$ cat config.mk
export PLATFORM = ihp-sg13g2
export DESIGN_NAME = sub_word_serial
export DESIGN_NICKNAME = d
export VERILOG_FILES = /design/src/rtl/aes_pkg.sv /design/src/rtl/sub_bytes.sv /design/src/rtl/sub_word.sv
export SDC_FILE = /design/constraint.sdc
export NUM_CORES = 1
export LEC_CHECK = 0
export BUFFER_PORTS_ARGS = -buffer_cell sg13g2_buf_2
export CAP_MARGIN = 20
export CORE_MARGIN = 20
export CORE_UTILIZATION = 30
export DETAILED_ROUTE_END_ITERATION = 8
export HOLD_SLACK_MARGIN = 0.15
export SLEW_MARGIN = 30
export SYNTH_ARGS = -nofsm -noshare
export SYNTH_HDL_FRONTEND = slang
export SYNTH_SLANG_ARGS = --single-unit
$ cat constraint.sdc
create_clock -name clk -period 1.95 [get_ports clk]
set_clock_uncertainty 0.1 [all_clocks]
set_input_delay 0.39 -clock clk [delete_from_list [all_inputs] [get_ports clk]]
set_output_delay 0.39 -clock clk [all_outputs]
set_load 0.01 [all_outputs]
$ cat src/rtl/aes_pkg.sv
// Shared AES definitions: word width, serial-substitution FSM states and the
// key-schedule round constant lookup.
package aes_pkg;

  localparam int WORD_W = 32;

  typedef enum logic [1:0] {
    ST_IDLE = 2'd0,
    ST_SUB  = 2'd1,
    ST_DONE = 2'd2
  } sub_state_t;

  // Rounds outside 1..10 carry no constant, so key-schedule mode degrades to plain SubWord.
  function automatic logic [7:0] rcon(input logic [3:0] round);
    logic [7:0] r;
    case (round)
      4'd1:    r = 8'h01;
      4'd2:    r = 8'h02;
      4'd3:    r = 8'h04;
      4'd4:    r = 8'h08;
      4'd5:    r = 8'h10;
      4'd6:    r = 8'h20;
      4'd7:    r = 8'h40;
      4'd8:    r = 8'h80;
      4'd9:    r = 8'h1B;
      4'd10:   r = 8'h36;
      default: r = 8'h00;
    endcase
    return r;
  endfunction

endpackage

$ cat src/rtl/sub_bytes.sv
// Combinational AES forward S-box for one byte.
module sub_bytes (
  input  logic [7:0] sub_in,
  output logic [7:0] sub_out
);

  localparam logic [7:0] SBOX [256] = '{
    8'h63, 8'h7c, 8'h77, 8'h7b, 8'hf2, 8'h6b, 8'h6f, 8'hc5, 8'h30, 8'h01, 8'h67, 8'h2b, 8'hfe, 8'hd7, 8'hab, 8'h76,
    8'hca, 8'h82, 8'hc9, 8'h7d, 8'hfa, 8'h59, 8'h47, 8'hf0, 8'had, 8'hd4, 8'ha2, 8'haf, 8'h9c, 8'ha4, 8'h72, 8'hc0,
    8'hb7, 8'hfd, 8'h93, 8'h26, 8'h36, 8'h3f, 8'hf7, 8'hcc, 8'h34, 8'ha5, 8'he5, 8'hf1, 8'h71, 8'hd8, 8'h31, 8'h15,
    8'h04, 8'hc7, 8'h23, 8'hc3, 8'h18, 8'h96, 8'h05, 8'h9a, 8'h07, 8'h12, 8'h80, 8'he2, 8'heb, 8'h27, 8'hb2, 8'h75,
    8'h09, 8'h83, 8'h2c, 8'h1a, 8'h1b, 8'h6e, 8'h5a, 8'ha0, 8'h52, 8'h3b, 8'hd6, 8'hb3, 8'h29, 8'he3, 8'h2f, 8'h84,
    8'h53, 8'hd1, 8'h00, 8'hed, 8'h20, 8'hfc, 8'hb1, 8'h5b, 8'h6a, 8'hcb, 8'hbe, 8'h39, 8'h4a, 8'h4c, 8'h58, 8'hcf,
    8'hd0, 8'hef, 8'haa, 8'hfb, 8'h43, 8'h4d, 8'h33, 8'h85, 8'h45, 8'hf9, 8'h02, 8'h7f, 8'h50, 8'h3c, 8'h9f, 8'ha8,
    8'h51, 8'ha3, 8'h40, 8'h8f, 8'h92, 8'h9d, 8'h38, 8'hf5, 8'hbc, 8'hb6, 8'hda, 8'h21, 8'h10, 8'hff, 8'hf3, 8'hd2,
    8'hcd, 8'h0c, 8'h13, 8'hec, 8'h5f, 8'h97, 8'h44, 8'h17, 8'hc4, 8'ha7, 8'h7e, 8'h3d, 8'h64, 8'h5d, 8'h19, 8'h73,
    8'h60, 8'h81, 8'h4f, 8'hdc, 8'h22, 8'h2a, 8'h90, 8'h88, 8'h46, 8'hee, 8'hb8, 8'h14, 8'hde, 8'h5e, 8'h0b, 8'hdb,
    8'he0, 8'h32, 8'h3a, 8'h0a, 8'h49, 8'h06, 8'h24, 8'h5c, 8'hc2, 8'hd3, 8'hac, 8'h62, 8'h91, 8'h95, 8'he4, 8'h79,
    8'he7, 8'hc8, 8'h37, 8'h6d, 8'h8d, 8'hd5, 8'h4e, 8'ha9, 8'h6c, 8'h56, 8'hf4, 8'hea, 8'h65, 8'h7a, 8'hae, 8'h08,
    8'hba, 8'h78, 8'h25, 8'h2e, 8'h1c, 8'ha6, 8'hb4, 8'hc6, 8'he8, 8'hdd, 8'h74, 8'h1f, 8'h4b, 8'hbd, 8'h8b, 8'h8a,
    8'h70, 8'h3e, 8'hb5, 8'h66, 8'h48, 8'h03, 8'hf6, 8'h0e, 8'h61, 8'h35, 8'h57, 8'hb9, 8'h86, 8'hc1, 8'h1d, 8'h9e,
    8'he1, 8'hf8, 8'h98, 8'h11, 8'h69, 8'hd9, 8'h8e, 8'h94, 8'h9b, 8'h1e, 8'h87, 8'he9, 8'hce, 8'h55, 8'h28, 8'hdf,
    8'h8c, 8'ha1, 8'h89, 8'h0d, 8'hbf, 8'he6, 8'h42, 8'h68, 8'h41, 8'h99, 8'h2d, 8'h0f, 8'hb0, 8'h54, 8'hbb, 8'h16
  };

  assign sub_out = SBOX[sub_in];

endmodule

$ cat src/rtl/sub_word.sv
// Serial SubWord / key-schedule word transform: one shared S-box, one byte per
// cycle MSB first, optional RotWord before and Rcon XOR after.
module sub_word_serial
  import aes_pkg::*;
(
  input  logic              clk,
  input  logic              rst_n,
  input  logic              in_valid,
  output logic              in_ready,
  input  logic [WORD_W-1:0] word_in,
  input  logic [3:0]        round_in,
  input  logic              rot_en,
  output logic              out_valid,
  input  logic              out_ready,
  output logic [WORD_W-1:0] word_out,
  output logic [3:0]        round_out
);

  // Handshakes: a transfer happens on a rising edge where valid and ready are
  // both high; valid-side data must hold until then, and nothing is buffered.

  sub_state_t        state_q, state_d;
  logic [1:0]        cnt_q, cnt_d;
  logic [WORD_W-1:0] word_q, word_d;
  logic [3:0]        round_q, round_d;
  logic              rot_q, rot_d;

  logic [1:0] byte_sel;
  logic [7:0] sub_in, sub_out;

  assign byte_sel = 2'd3 - cnt_q;
  assign sub_in   = word_q[{byte_sel, 3'b000} +: 8];

  sub_bytes u_sub_bytes (
    .sub_in  (sub_in),
    .sub_out (sub_out)
  );

  always_comb begin
    state_d = state_q;
    cnt_d   = cnt_q;
    word_d  = word_q;
    round_d = round_q;
    rot_d   = rot_q;
    case (state_q)
      ST_IDLE: begin
        if (in_valid) begin
          word_d  = rot_en ? {word_in[23:0], word_in[31:24]} : word_in;
          round_d = round_in;
          rot_d   = rot_en;
          cnt_d   = 2'd0;
          state_d = ST_SUB;
        end
      end
      ST_SUB: begin
        word_d[{byte_sel, 3'b000} +: 8] = sub_out;
        cnt_d = cnt_q + 2'd1;
        if (cnt_q == 2'd3) begin
          // Byte 3 was substituted on the first SUB edge, so the XOR sees S(byte).
          if (rot_q) word_d[31:24] = word_q[31:24] ^ rcon(round_q);
          state_d = ST_DONE;
        end
      end
      ST_DONE: begin
        if (out_ready) state_d = ST_IDLE;
      end
      default: state_d = ST_IDLE;
    endcase
  end

  always_ff @(posedge clk) begin
    if (!rst_n) begin
      state_q <= ST_IDLE;
      cnt_q   <= 2'd0;
      word_q  <= '0;
      round_q <= 4'h0;
      rot_q   <= 1'b0;
    end else begin
      state_q <= state_d;
      cnt_q   <= cnt_d;
      word_q  <= word_d;
      round_q <= round_d;
      rot_q   <= rot_d;
    end
  end

  assign in_ready  = (state_q == ST_IDLE);
  assign out_valid = (state_q == ST_DONE);
  assign word_out  = word_q;
  assign round_out = round_q;

endmodule

# Yosys cells after proc, flatten, opt, wreduce, memory -nomap -nowiden
# Memory sizes are Yosys's and may differ from the RTL's. A register that Yosys moved wholly into a read port is not among the register bits.
# Index checks and enable logic that the tools add are counted.
word_totals:
  regBits: 41
  rom_bits: 2176
  output_inout_bits: 38
  elab_cells: 46
  mem_count: 2
classes:
  n_addsub: 3
  magnitude_cmp: 1
  n_eq_ne: 6
  shifts: 3
  n_mux: 19
  bitwise_logic: 2
  n_reduce_logical: 5
mem_list:
  columns: ["name", "depth", "width", "read_ports", "rd_ports_with_merged_regs", "wr", "line", "source"]
  rows:
  - ["(name not given)", 256, 8, 1, 0, 0, "sub_bytes.sv:26", "assign sub_out = SBOX[sub_in];"]
  - ["(name not given)", 16, 8, 1, 1, 0, "aes_pkg.sv:16", "case (round)"]
op_table:
  columns: ["op", "count"]
  rows:
  - ["$mux 32", 2]
  - ["$pmux 32 s2", 1]
  - ["$mux 8", 7]
  - ["$bwmux 32", 1]
  - ["$shift 8x7->32 const A", 1]
  - ["$shiftx 32x6->8", 1]
  - ["$shiftx 8x7->32", 1]
  - ["$ge 9x9->1 const B", 1]
  - ["$not 8->9", 1]
  - ["$mux 2", 4]
  - ["$mux 4", 2]
  - ["$xor 8x8->8", 1]
  - ["$neg 5->7", 1]
  - ["$pmux 2 s3", 1]
  - ["$eq 2x2->1 const B", 2]
  - ["$ne 2x2->1 const B", 2]
  - ["$pmux 2 s2", 1]
  - ["$reduce_and 2->1", 2]
  - ["$reduce_and 3->1", 1]
  - ["$add 2x1->2 const B", 1]
  - ["$eq 2x1->1 const B", 1]
  - ["$logic_not 2->1", 1]
  - ["$ne 2x1->1 const B", 1]
  - ["$reduce_bool 2->1", 1]
  - ["$sub 2x2->2 const A", 1]

# Longest topological paths before layout
# Gate-level depths: netlist of run 1.
logic_depth:
  depth_word: 11
  depth_mapped: 13

# By module
# A second synthesis of run 1 with hierarchy kept.
hier_totals:
  cells_unflattened: 966
  area_unflattened_um2: 12412.4
modules_own_cells:
  columns: ["mod", "instances", "cells_per_inst", "area_each_um2", "seq_area_each_um2"]
  rows:
  - ["sub_bytes", 1, 613, 6537.6, 0.0]
  - ["sub_word_serial", 1, 353, 5874.8, 2400.5]

# Least setup slack after synthesis of run 1
# No wires, ideal clock.
synth_path:
  kind: "register to register"
  start: "register cnt_q[1]"
  end: "register word_q[12] (netlist: word_out[12])"
  arrival_time_ns: 1.573
  required_time_ns: 1.719
  slack_ns: 0.146
  path_stages_with_launch: 12
  cell_sequence: "dfrbpq_1 -> buf_16 -> mux4_1 -> buf_8 -> nor2b_1 -> buf_4 -> a221oi_1 -> o21ai_1 -> a221oi_1 -> nand2b_1 -> a221oi_1 -> a21oi_1"
synth_between:
  elab_chain_len: 9
  elab_cells_between_ends: 11
  classes_between: "add/sub: 2; shift: 3; mux: 4; bitwise: 1; memory: 1"
synth_rtl:
  columns: ["item", "line", "source"]
  rows:
  - ["start, declared", "sub_word.sv:23", "logic [1:0] cnt_q, cnt_d;"]
  - ["start signal, assigned", "sub_word.sv:80", "cnt_q <= cnt_d;"]
  - ["$sub 2x2->2 *", "sub_word.sv:31", "assign byte_sel = 2'd3 - cnt_q;"]
  - ["$shiftx 32x6->8", "sub_word.sv:32", "assign sub_in = word_q[{byte_sel, 3'b000} +: 8];"]
  - ["$not 8->9 (not written as such)", "sub_bytes.sv:26", null]
  - ["$mem_v2 256x8", null, null]
  - ["$mux 8 (not written as such) (2 in a row)", "sub_bytes.sv:26", null]
  - ["$shiftx 8x7->32", "sub_word.sv:56", "word_d[{byte_sel, 3'b000} +: 8] = sub_out;"]
  - ["$bwmux 32 *", "sub_word.sv:56", null]
  - ["$pmux 32 s2 *", "sub_word.sv:45", "case (state_q)"]
  - ["end signal, assigned", "sub_word.sv:81", "word_q <= word_d;"]
  - ["end, declared", "sub_word.sv:24", "logic [WORD_W-1:0] word_q, word_d;"]
# Every way passes the cells marked *; elsewhere a longest branch is shown, timed or not. The select of a mux whose other input is x is not followed.
# A chain may end at the register's enable or synchronous reset.

# Final worst setup path of run 1
layout_path:
  start: "register cnt_q[1]"
  end: "register word_q[20] (netlist: word_out[20])"
# The elaborated chain is that of the path after synthesis.

==> summary.md, run 1 <==
| Metric | Value |
|---|---|
| Syn Area/Cell | `11.9 um^2` |
| Post-Syn Instances | `1029` |
| Global-route wire length before repair | `67900 um` |
| Grt ovf | `0` |
| Initial antenna violation count | `0` |
| Tapcells inserted | `0` |
| DRC errors left | `0` |
| N_diodes | `0` |
| Die area | `58700 um^2` |
| Clk slew on worst S/H paths | `around 0.030 ns` |
| Largest net degree at the start of global routing | `9` |
| Metal4 Wirelength | `between 5000 and 6000 um` |
| Gpl congestion | `0.599` |
| # IOs | `79` |
| Non-filler instance count after layout | `1482` |
| Final Critical Period | `2.19 ns` |
| R2r worst-path depth | `12` |
| Crit-path max FO | `7` |
| Max-fanout violation count | `0` |
| Placed cells | `1431` |
| Leakage power | `1520 nW` |
| Violated checks | `setup timing` |
| Final setup viols | `32` |
| Final Hold Viols | `0` |
| Peak VDD IR | `roughly 0.0077 V` |
| Setup ws final | `-0.236 ns` |
| Clock Sink Count | `49` |
| Via density | `6.85` |
| Row count | `52` |
| Clock latency on the worst-skew pair | `about 0.18 ns` |
| Total GRT Usage | `10.0%` |
| Synth-to-layout area growth | `37.4%` |
| Netlist cell types | `35` |
| Post-route ant nets | `0` |
| Die height | `between 200 and 250 um` |
| CP Capture Type | `flip-flop` |
| Register area share after synthesis | `19.5%` |
| Crit Path Class | `flip-flop to flip-flop` |
| Core ar. | `39700 um^2` |
| Hold Path Cell Cnt | `2` |
| Outcome | `finished with violations` |
| Share of layout cells above drive strength 1 | `19.4%` |
| Nets | `1518` |
| FMAX | `458 MHz` |
| CTS buffer count | `9` |
| Worst EP required | `1.90 ns` |
| Dpl ws | `-0.245 ns` |
| Max Cap Viol | `0` |
| DIE WIDTH | `between 200 and 250 um` |
| Half-perimeter wire length after placement | `37600 um` |
| RSZ-0062 raised after global routing | `yes` |
| Slew Viols, Final | `0` |
| Via count of the first global-routing pass | `9663` |
| Routed WL | `45600 um` |
| Wl on Metal2 | `~20000 um` |
| Root Buffer Master | `buf_8` |
| Hold Crit Class | `flip-flop to flip-flop` |
| Critical Path AT | `2.14 ns` |
| Yosys warns | `1` |
| CTS tree | `built` |
| Final core area utilization | `42.5%` |
| Via count | `about 10k` |
| H-tree levels | `3` |
| Power density cells | `just under 400 nW/um^2` |
| Clk buf depth | `2` |
| Max_slew headroom | `between 80% and 90%` |
| Final period utilization | `112%` |
| Seq cells post-synth | `slightly below 50` |
| Starting Density | `30.9%` |
| Worst-Margin Slew | `~0.35 ns` |
| Wire per inst | `~31 um` |
| Detailed router's first-iteration violation count | `between 1k and 1.5k` |
| Main synth FF type | `dfrbpq_1` |
| IO buf count | `78` |
| Post-Syn Area | `12300 um^2` |
| Startpoint Class | `flip-flop` |
| TritonRoute pass-1 iters | `5` |
| Metal3 wire len | `19900 um` |
[worst max-delay path: stages (launching register included)]
cell and delay [ns]:
dfrbpq_2 0.19, buf_8 0.09, mux4_1 0.30, buf_8 0.13, buf_16 0.08, nor2b_2 0.09
a221oi_1 0.15, o21ai_1 0.14, a221oi_1 0.18, nand2b_1 0.09, a221oi_1 0.25, buf_2 0.18
o21ai_1 0.09
[layout by cell type, fill, tap and decap left out, drive strengths merged, types with 35 or more instances in the layout]
cell type	Yosys	layout
a221oi	67	67
a22oi	35	35
nor3	40	40
nand2	81	81
dfrbpq	49	49
nor2	61	61
buf	130	528
inv	37	44
a21oi	110	110
nand2b	43	43
tiehi	1	49
nor2b	44	44
o21ai	177	177
[path summary, 6_finish.rpt]
check                              from                        end  slack [ns]
hold reg to reg      rot_q$_SDFFE_PN0P_         rot_q$_SDFFE_PN0P_        0.22
setup reg to reg  cnt_q[1]$_SDFFE_PN0P_  word_out[20]$_SDFFE_PN0P_       -0.24
setup / recovery  cnt_q[1]$_SDFFE_PN0P_  word_out[20]$_SDFFE_PN0P_       -0.24
hold / removal       rot_q$_SDFFE_PN0P_         rot_q$_SDFFE_PN0P_        0.22
[layout make-up]
cell class / count / area, um^2
inverter: 37 / 205
fill: 2578 / 22800
timing repair buffer: 519 / 5190
multi-input combinational: 812 / 8480
tie: 49 / 356
clock inverter: 7 / 38.1
clock buffer: 9 / 212
sequential: 49 / 2400
[power by group]
group,internal [W],switching [W]
combinational,0.00201,0.00248
clock,0.000351,0.000278
sequential,0.00148,0.0000499
[cell families (layout without fill, tap and decap cells)]
family / Yosys count / in the layout / share of synthesized area, %
buf+inv: 167 / 572 / 12.6
xor+xnor: 4 / 4 / 0.473
other cells: 1 / 49 / 0.0591
mux: 34 / 34 / 7.30
flops: 49 / 49 / 19.5
simple gates: 367 / 367 / 26.0
compound gates: 407 / 407 / 34.1
[through the flow]
stage                     total power [W]  hold slack [ns]  area [um^2]  setup TNS (ns)
after floorplan                   0.00373            0.187        12600               0
after global placement            0.00551            0.202        15900           -4.30
after detailed placement          0.00552            0.213        15900           -5.09
after CTS                         0.00647            0.222        16800           -3.53
after global routing              0.00696            0.253        16900           -7.89
final                             0.00665            0.220        16900           -4.74
[cells in the mapped netlist (2+ instances only)]
library cell  instances  share of area [%]
a221oi_1             67                7.9
or2_1                16                1.2
and2_1               19                1.4
a22oi_1              35                3.1
nor2_1               60                3.5
o21ai_1             177                 13
nor4_1                7               0.62
dfrbpq_1             49                 20
nand2_2               2               0.18
a21oi_1             110                8.1
nand3b_1              6               0.62
mux2_1               20                3.0
buf_1                60                3.5
inv_1                37                1.6
a21o_1               18                1.9
nand4_1              12                1.1
buf_4                19                2.2
xnor2_1               3               0.35
or3_1                 2               0.21
buf_8                 9                1.7
nand2_1              79                4.7
nor2b_1              40                3.0
nand3_1              30                2.2
buf_2                41                3.0
and3_1                5               0.52
nand2b_2              2               0.24
nand2b_1             41                3.0
nor3_1               40                3.0
nor2b_2               4               0.41
mux4_1               14                4.3
[per-layer routing]
metal | part of all wire, % | vias up | global-route usage (%)
Metal4 | 13 | 30 | 1.18
Metal5 | 0.44 | - | 0
Metal1 | - | 4644 | -
Metal2 | 43 | 4655 | 24.1
Metal3 | 44 | 820 | 15.8
[what timing repair did]
item | CTS | global route
hold endpoints to repair | 0 | 0
hold buffers | 0 | 0
gates resized for setup | 62 | 9
setup endpoints to repair | 32 | 32
pin swaps | 36 | 12
setup buffers | 32 | 3
Note: power is estimated with default switching activity, not from simulation.
==> run 2: changes to the inputs <==
- CTS_CLUSTER_SIZE: default -> 4
- SETUP_SLACK_MARGIN: default -> 0.4
- SLEW_MARGIN: 30 -> 15
==> run 2 against run 1 <==
  * Global-route usage grew 0.19 points
  * Fmax increased by 0.31%
  * Critical path depth is 1 lower
  * Routed wire length is 2.3% higher
  * Register-to-register slack about the same
  * Sequential power hardly changed
  * Combinational power rose by 4%
  * The run still ends with setup timing unresolved
==> summary.md, run 2 (synthesis results as in run 1) <==
| Metric | Value |
|---|---|
| RR Endpoint | `word_out[24]$_SDFFE_PN0P_` |
| Initial antenna violation count | `0` |
| Post-route ant nets | `0` |
| DRC errors left | `0` |
| # IOs | `79` |
| Tapcells inserted | `0` |
| Outcome | `finished with violations` |
| FMAX | `459 MHz` |
| H-tree levels | `3` |
| Clk slew on worst S/H paths | `about 0.030 ns` |
| Startpoint Class | `flip-flop` |
| Peak VDD IR | `around 0.012 V` |
| CTS tree | `built` |
| Gpl congestion | `0.640` |
| CP Capture Type | `flip-flop` |
| Die height | `roughly 240 um` |
| RSZ-0062 raised after global routing | `yes` |
| Critical R2R Launch | `cnt_q[1]$_SDFFE_PN0P_` |
| Worst EP required | `1.89 ns` |
| Largest net degree at the start of global routing | `9` |
| Leakage power | `roughly 1500 nW` |
| Global-route wire length before repair | `68600 um` |
| Total GRT Usage | `10.2%` |
| Most frequent cells in the layout | `buf_1, o21ai_1, buf_2` |
| Die area | `roughly 59000 um^2` |
| Critical Path AT | `2.12 ns` |
| Synth-to-layout area growth | `42.0%` |
| TritonRoute pass-1 iters | `4` |
| N_diodes | `0` |
| Violated checks | `setup timing` |
| Grt ovf | `0` |
| Final Critical Period | `2.18 ns` |
| Total power | `about 0.0068 W` |
| Clock latency on the worst-skew pair | `between 0.15 and 0.2 ns` |
| Final period utilization | `112%` |
| Via density | `~6.8` |
| Power density cells | `392 nW/um^2` |
| Wire per inst | `30.8 um` |
| Routed WL | `46700 um` |
| Crit Path Class | `flip-flop to flip-flop` |
| Max Cap Viol | `0` |
| Via count of the first global-routing pass | `9591` |
| Min Hold Slack | `0.223 ns` |
| Detailed router's first-iteration violation count | `1204` |
| Worst Setup EP | `word_out[24]$_SDFFE_PN0P_` |
| Hold Crit Class | `flip-flop to flip-flop` |
| Via count | `~10k` |
| Commonest non-fill, non-tap cell in the layout | `buf_1` |
| Setup TNS | `-5.60 ns` |
| IO buf count | `between 70 and 80` |
| R2r setup slk | `-0.23 ns` |
| Worst Setup SP | `cnt_q[1]$_SDFFE_PN0P_` |
| CTS buffer count | `9` |
| Final setup viols | `32` |
| DIE WIDTH | `242 um` |
| Max-fanout violation count | `0` |
| Clock Sink Count | `49` |
| Worst-Margin Slew | `0.381 ns` |
| Starting Density | `30.9%` |
| Dpl ws | `-0.352 ns` |
| Setup ws final | `-0.229 ns` |
| Root Buffer Master | `buf_8` |
| R2r worst-path depth | `11` |
| Crit-path max FO | `8` |
| Nets | `between 1.5k and 2k` |
| Row count | `52` |
| Final core area utilization | `43.9%` |
| Clk buf depth | `2` |
| Max_slew headroom | `84.8%` |
| Slew Viols, Final | `0` |
| Half-perimeter wire length after placement | `37500 um` |
| Share of layout cells above drive strength 1 | `22.0%` |
| Final Hold Viols | `0` |
| Core ar. | `just under 40000 um^2` |
-- run 2: changes by cell type in the layout (fill, tap and decap cells not counted), sizes merged --
cell and delta:
buf +35
-- run 2: power breakdown --
part           switching (W)  total (W)  internal, W
Clock               0.000275   0.000627     0.000351
Combinational        0.00254    0.00468      0.00214
Sequential         0.0000517    0.00153      0.00148
Total                0.00287    0.00684      0.00397
-- run 2: per-stage QoR --
| step | std cells | cell area, um^2 |
|---|---|---|
| finish | 1517 | 17400 |
| global placement | 1430 | 15800 |
| global route | 1517 | 17400 |
| detailed placement | 1430 | 15800 |
| CTS | 1497 | 17000 |
| floorplan | 1077 | 12800 |
-- run 2: cell type report --
class | count | area, um^2
repair buffers | 554 | 5630
flip-flops and latches | 49 | 2400
multi-input cells | 812 | 8590
clock inverters | 7 | 38.1
tie cells | 49 | 356
fillers | 2525 | 22300
clock buffers | 9 | 212
inverters | 37 | 210
-- run 2: worst max-delay path, cell delays in order, from the launching register on --
cell and delay [ns]:
dfrbpq_2 0.26, buf_2 0.13, mux4_1 0.30, buf_4 0.13
or2_2 0.18, o21ai_1 0.14, a221oi_1 0.11, o21ai_1 0.14
a221oi_1 0.11, buf_2 0.13, or3_1 0.16, a221oi_1 0.14
-- run 2: per-layer routing --
layer	vias up	track usage (%)	wire, um
Metal1	4711	-	-
Metal2	4741	24.1	20000
Metal3	863	15.9	19900
Metal4	41	1.85	6470
Metal5	-	0	363
-- run 2: timing repair --
action,in CTS,in global routing
resized for setup,92,40
hold buffers,0,0
pin swaps,47,35
setup endpoints to repair,33,35
setup buffers,51,20
-- run 2: worst min path at each step --
stage | startpoint | slack, ns | endpoint | cells past startpoint
finish | rot_q$_SDFFE_PN0P_ | 0.22 | rot_q$_SDFFE_PN0P_ | 2
global route | rot_q$_SDFFE_PN0P_ | 0.25 | rot_q$_SDFFE_PN0P_ | 2
CTS | rot_q$_SDFFE_PN0P_ | 0.22 | rot_q$_SDFFE_PN0P_ | 2
detailed placement | rot_q$_SDFFE_PN0P_ | 0.21 | rot_q$_SDFFE_PN0P_ | 2
global placement | rot_q$_SDFFE_PN0P_ | 0.20 | rot_q$_SDFFE_PN0P_ | 2
floorplan | rot_q$_SDFFE_PN0P_ | 0.19 | rot_q$_SDFFE_PN0P_ | 2
